<file path="src/rtl/seg_cmd_sequencer.sv">
// Bus master that walks a 4-bit command range and writes each command to the
// seven-segment peripheral, pacing itself on a programmable interval or on STEP.
module seg_cmd_sequencer #(
    parameter logic [7:0]  SEG_ADDR       = 8'hD0,
    parameter int unsigned INTERVAL       = 25_000_000,
    parameter int unsigned INTERVAL_WIDTH = 25,
    parameter logic [3:0]  CMD_FIRST      = 4'h0,
    parameter logic [3:0]  CMD_LAST       = 4'hF
) (
    input  logic       CLK,
    input  logic       RESET,
    input  logic       ENABLE,
    input  logic       STEP,
    input  logic       BUS_GNT,
    output logic       BUS_REQ,
    output logic [7:0] BUS_ADDR,
    output logic [7:0] BUS_DATA,
    output logic       BUS_WE,
    output logic [3:0] CMD_OUT,
    output logic       BUSY
);

    typedef enum logic [1:0] {
        IDLE,
        REQ,
        WRITE,
        RELEASE
    } state_t;

    state_t state, state_next;

    logic                      step_q;
    logic                      pending, pending_next;
    logic [INTERVAL_WIDTH-1:0] counter, counter_next;
    logic [3:0]                cmd, cmd_next;
    logic [3:0]                cmd_out_next;
    logic                      bus_req_next;
    logic                      bus_we_next;
    logic [7:0]                bus_addr_next;
    logic [7:0]                bus_data_next;
    logic                      busy_next;

    logic step_edge;
    logic expiry;
    logic trigger;

    assign step_edge = STEP & ~step_q;
    assign expiry    = (state == IDLE) && ENABLE &&
                       (counter == INTERVAL_WIDTH'(INTERVAL - 1));
    assign trigger   = step_edge | expiry;

    // A trigger seen in IDLE is parked in the pending flag and acted on the
    // following cycle; this extra cycle is what makes the STEP-to-REQ latency
    // two edges and the automatic period INTERVAL+4. A pending request also
    // dominates any edge arriving in the same cycle, so coincident triggers
    // collapse into a single write.
    always_comb begin
        state_next   = state;
        pending_next = pending;
        counter_next = '0;
        cmd_next     = cmd;
        cmd_out_next = CMD_OUT;

        if (state != IDLE && step_edge) begin
            pending_next = 1'b1;
        end

        case (state)
            IDLE: begin
                if (pending) begin
                    state_next   = REQ;
                    pending_next = 1'b0;
                end else if (trigger) begin
                    pending_next = 1'b1;
                end else if (ENABLE) begin
                    counter_next = counter + INTERVAL_WIDTH'(1);
                end
            end
            REQ: begin
                if (BUS_GNT) begin
                    state_next = WRITE;
                end
            end
            WRITE: begin
                state_next = RELEASE;
            end
            RELEASE: begin
                cmd_out_next = cmd;
                cmd_next     = (cmd == CMD_LAST) ? CMD_FIRST : cmd + 4'd1;
                state_next   = IDLE;
            end
            default: begin
                state_next = IDLE;
            end
        endcase

        // Bus outputs are decoded from the next state so the registered
        // copies line up with the state register.
        bus_req_next  = (state_next == REQ) || (state_next == WRITE);
        bus_we_next   = (state_next == WRITE);
        bus_addr_next = (state_next == WRITE) ? SEG_ADDR : 8'h00;
        bus_data_next = (state_next == WRITE) ? {4'h0, cmd} : 8'h00;
        busy_next     = (state_next != IDLE);
    end

    always_ff @(posedge CLK or posedge RESET) begin
        if (RESET) begin
            state    <= IDLE;
            step_q   <= 1'b0;
            pending  <= 1'b0;
            counter  <= '0;
            cmd      <= CMD_FIRST;
            CMD_OUT  <= CMD_FIRST;
            BUS_REQ  <= 1'b0;
            BUS_WE   <= 1'b0;
            BUS_ADDR <= 8'h00;
            BUS_DATA <= 8'h00;
            BUSY     <= 1'b0;
        end else begin
            state    <= state_next;
            step_q   <= STEP;
            pending  <= pending_next;
            counter  <= counter_next;
            cmd      <= cmd_next;
            CMD_OUT  <= cmd_out_next;
            BUS_REQ  <= bus_req_next;
            BUS_WE   <= bus_we_next;
            BUS_ADDR <= bus_addr_next;
            BUS_DATA <= bus_data_next;
            BUSY     <= busy_next;
        end
    end

endmodule

</file>
<file path="config.mk">
export PLATFORM = ihp-sg13g2
export DESIGN_NAME = seg_cmd_sequencer
export DESIGN_NICKNAME = d
export VERILOG_FILES = /design/src/rtl/seg_cmd_sequencer.sv
export SDC_FILE = /design/constraint.sdc
export NUM_CORES = 1
export LEC_CHECK = 0
export ABC_AREA = 1
export BUFFER_PORTS_ARGS = -buffer_cell sg13g2_buf_2
export CAP_MARGIN = 15
export CELL_PAD_IN_SITES_DETAIL_PLACEMENT = 1
export CELL_PAD_IN_SITES_GLOBAL_PLACEMENT = 1
export CORE_MARGIN = 24
export CORE_UTILIZATION = 45
export DETAILED_ROUTE_END_ITERATION = 8
export PLACE_DENSITY = 0.93
export SYNTH_ARGS = -nofsm -noshare
export SYNTH_HDL_FRONTEND = slang
export SYNTH_SLANG_ARGS = --single-unit
</file>
<file path="constraint.sdc">
create_clock -name CLK -period 2.05 [get_ports CLK]
set_clock_uncertainty 0.1 [all_clocks]
set_input_delay 0.3075 -clock CLK [delete_from_list [all_inputs] [get_ports CLK]]
set_output_delay 0.3075 -clock CLK [all_outputs]
set_load 0.03 [all_outputs]
</file>
==> results.sh <==
export IMPL_taps=0
export IMPL_synthTopCellsByArea="dfrbpq_1, nor2_1, nor3_1, inv_1, buf_1"
export IMPL_core_area_um2=7340
export IMPL_yosysMostFrequentCell="dfrbpq_1"
export IMPL_drc_errors=0
export IMPL_arrival_ns=1.85
export IMPL_end_kind="flip-flop"
export IMPL_wl_um=5980
export IMPL_gp_congestion=0.485
export IMPL_min_from="STEP"
export IMPL_io_pins=28
export IMPL_hold_violations=0
export IMPL_firstDrtPassIters=4
export IMPL_p_leak_nw=202
export IMPL_max_vdd_ir_drop_v=0.00841
export IMPL_drive_gt1_frac=0.131
export IMPL_fp_row_count=22
export IMPL_fin_nets=254
export IMPL_synth_cell_types=21
export IMPL_r2r_slack_ns=0.20
export IMPL_grt_pass1_vias=1504
export IMPL_dp_cells=237
export IMPL_multi_input_area_um2=1060
export IMPL_cp_start_kind="flip-flop"
export IMPL_rsz0062_at_grt="no"
export IMPL_cts_tree="done"
export IMPL_reg2reg_depth=11
export IMPL_cts_htree_levels=3
export IMPL_min_to="step_q"
export IMPL_drv_fanout=0
export IMPL_hold_class="in -> reg"
export IMPL_worst_path_max_fanout=5
export IMPL_design_area_um2=3880
export IMPL_via_count=1421
export IMPL_drt_antenna_violating_nets=0
export IMPL_required_ns=2.06
export IMPL_die_x_um=136
export IMPL_setup_tns_ns=0
export IMPL_fmax_mhz=541
export IMPL_path_class="reg -> reg"
export IMPL_final_setup_worst_slack_ns=0.203
export IMPL_viasPerCell=5.66
export IMPL_instances_no_fill=251
export IMPL_netlist_area_leader_share=0.612
export IMPL_synth_seq_cells=44
export IMPL_worst_pin_slew_ns=0.304
export IMPL_yosysTopAreaCell="dfrbpq_1"
export IMPL_finalCriticalPeriod_ns=1.85
export IMPL_avgSynthCellArea_um2=16.3
export IMPL_grt_max_degree=9
export IMPL_clkSinkCount=44
export IMPL_whs_ns=0.0741
export IMPL_synth_main_ff_cell="dfrbpq_1"
export IMPL_hold_path_depth=1
export IMPL_setup_viol=0
export IMPL_power_density_nw_per_um2=555
export IMPL_timing_slew_headroom=0.879
export IMPL_synthTopCellsByCount="dfrbpq_1, nor2_1, inv_1, nor3_1"
export IMPL_dp_slack_ns=0.170
export IMPL_grt_overflow_total=0
export IMPL_clkTransAtPathRegs_ns=0.04
export IMPL_status="complete, no violations"
export IMPL_initial_core_util=0.479
export IMPL_dp_hpwl_um=4830
export IMPL_cts_root_buf="buf_4"
export IMPL_clockBufferDepth=2
export IMPL_die_y_um=136
export IMPL_timing_rr_end="counter[23]"
export IMPL_drv_cap=0
export IMPL_grt_util_all_layers=0.0464
export IMPL_clk_latency_ns=0.23
export IMPL_antenna_found_initial=0
export IMPL_period_share=0.901
export IMPL_port_buffers=18
export IMPL_drt_initial_drc_count=54
export IMPL_grt_pass1_wl_um=9410
export IMPL_regArea_um2=2160
export IMPL_synth_warnings=1
export IMPL_syn_cell_area_um2=3520
export IMPL_area_growth_pct=10.2
export IMPL_n_fill_cell=509
export IMPL_cts_made_buffers=9
export IMPL_ys_seq_area_frac=0.612
export IMPL_syn_inst=216
export IMPL_slew_violations=0
export IMPL_diodes=0
export IMPL_routedWlPerCell_um=23.8
export IMPL_post_dp_cell_area_um2=3710
export IMPL_crit_reg2reg_launch="counter[0]"
export IMPL_dieArea_um2=18600
==> final cells by class <==
| class | instances | area share |
|---|---|---|
| clock buffers | 9 | 0.0337 |
| clock inverters | 4 | 0.00561 |
| inverters | 37 | 0.0519 |
| multi-input cells | 120 | 0.274 |
| flip-flops and latches | 44 | 0.556 |
| tie cells | 9 | 0.0168 |
| repair buffers | 28 | 0.0627 |
==> critical path, cell delays in order (launching register included) <==
cell      delay [ns]
dfrbpq_1        0.21
nand3_1         0.15
nor3_2          0.17
nand4_1         0.22
nor3_2          0.18
nand4_1         0.16
buf_4           0.11
nor2_2          0.11
nand2b_2        0.08
nor2_1          0.09
o21ai_1         0.08
nor2b_1         0.06
==> cell usage in the layout (no fill, tap or decap), types with 2 or more instances in the layout <==
master,count
nand4_1,6
inv_1,41
dfrbpq_1,44
a21o_1,2
tielo,9
nor3_1,24
a21oi_1,3
nand3_1,5
nor2b_1,5
buf_4,10
nor3_2,3
xnor2_1,3
o21ai_1,7
buf_2,18
nor2_1,42
buf_1,9
nand2_1,14
==> sequential cells by signal, summed over array words and instances, names as in the netlist <==
name,flops
BUSY,1
BUS_ADDR,1
BUS_DATA,4
BUS_REQ,1
CMD_OUT,4
cmd,4
counter,25
pending,1
state,2
step_q,1
==> worst max path at each step <==
| stage | start | to | slack [ns] | cells after the start |
|---|---|---|---|---|
| floorplan | counter[0] | counter[24] | 0.50 | 9 |
| global placement | counter[0] | counter[24] | 0.24 | 9 |
| detailed placement | counter[0] | counter[24] | 0.17 | 9 |
| CTS | counter[0] | counter[24] | 0.15 | 9 |
| global route | counter[0] | counter[23] | 0.004 | 11 |
| finish | counter[0] | counter[23] | 0.20 | 11 |
==> kinds of logic (layout without fill, tap and decap cells) <==
| family | count (synthesis) | count (layout) | synth area share |
|---|---|---|---|
| xor gates and xnor gates | 3 | 3 | 0.0124 |
| DFF | 44 | 44 | 0.612 |
| AOI/OAI and AO/OA | 13 | 13 | 0.0371 |
| other | 1 | 9 | 0.00206 |
| buffers and inverters | 51 | 78 | 0.0861 |
| and+or+nand+nor | 104 | 104 | 0.250 |
==> through the flow <==
| step | util | power [W] |
|---|---|---|
| after floorplan | - | 0.00168 |
| after global placement | 0.504 | 0.00179 |
| after detailed placement | 0.504 | 0.00182 |
| after CTS | 0.525 | 0.00217 |
| after global routing | 0.528 | 0.00225 |
| final | 0.528 | 0.00215 |
==> layer usage <==
layer / wire (um) / part of all wire / vias to the layer above / GRT usage
Metal1: - / - / 763 / -
Metal2: 3360 / 0.56 / 642 / 0.125
Metal3: 2530 / 0.42 / 16 / 0.0675
Metal4: 88 / 0.015 / 0 / 0
Metal5: 0 / 0 / - / 0
==> where the power goes <==
group	switching (W)	internal [W]	total (W)
Combinational	0.000261	0.000118	0.000380
Clock	0.000186	0.000167	0.000353
Sequential	0.0000544	0.00137	0.00142
==> what timing repair did <==
item,in CTS,in global routing
hold buffers,0,0
gates resized for setup,0,1
setup endpoints to repair,0,3
setup buffers,0,1
Power figures use the tool's default switching activity.
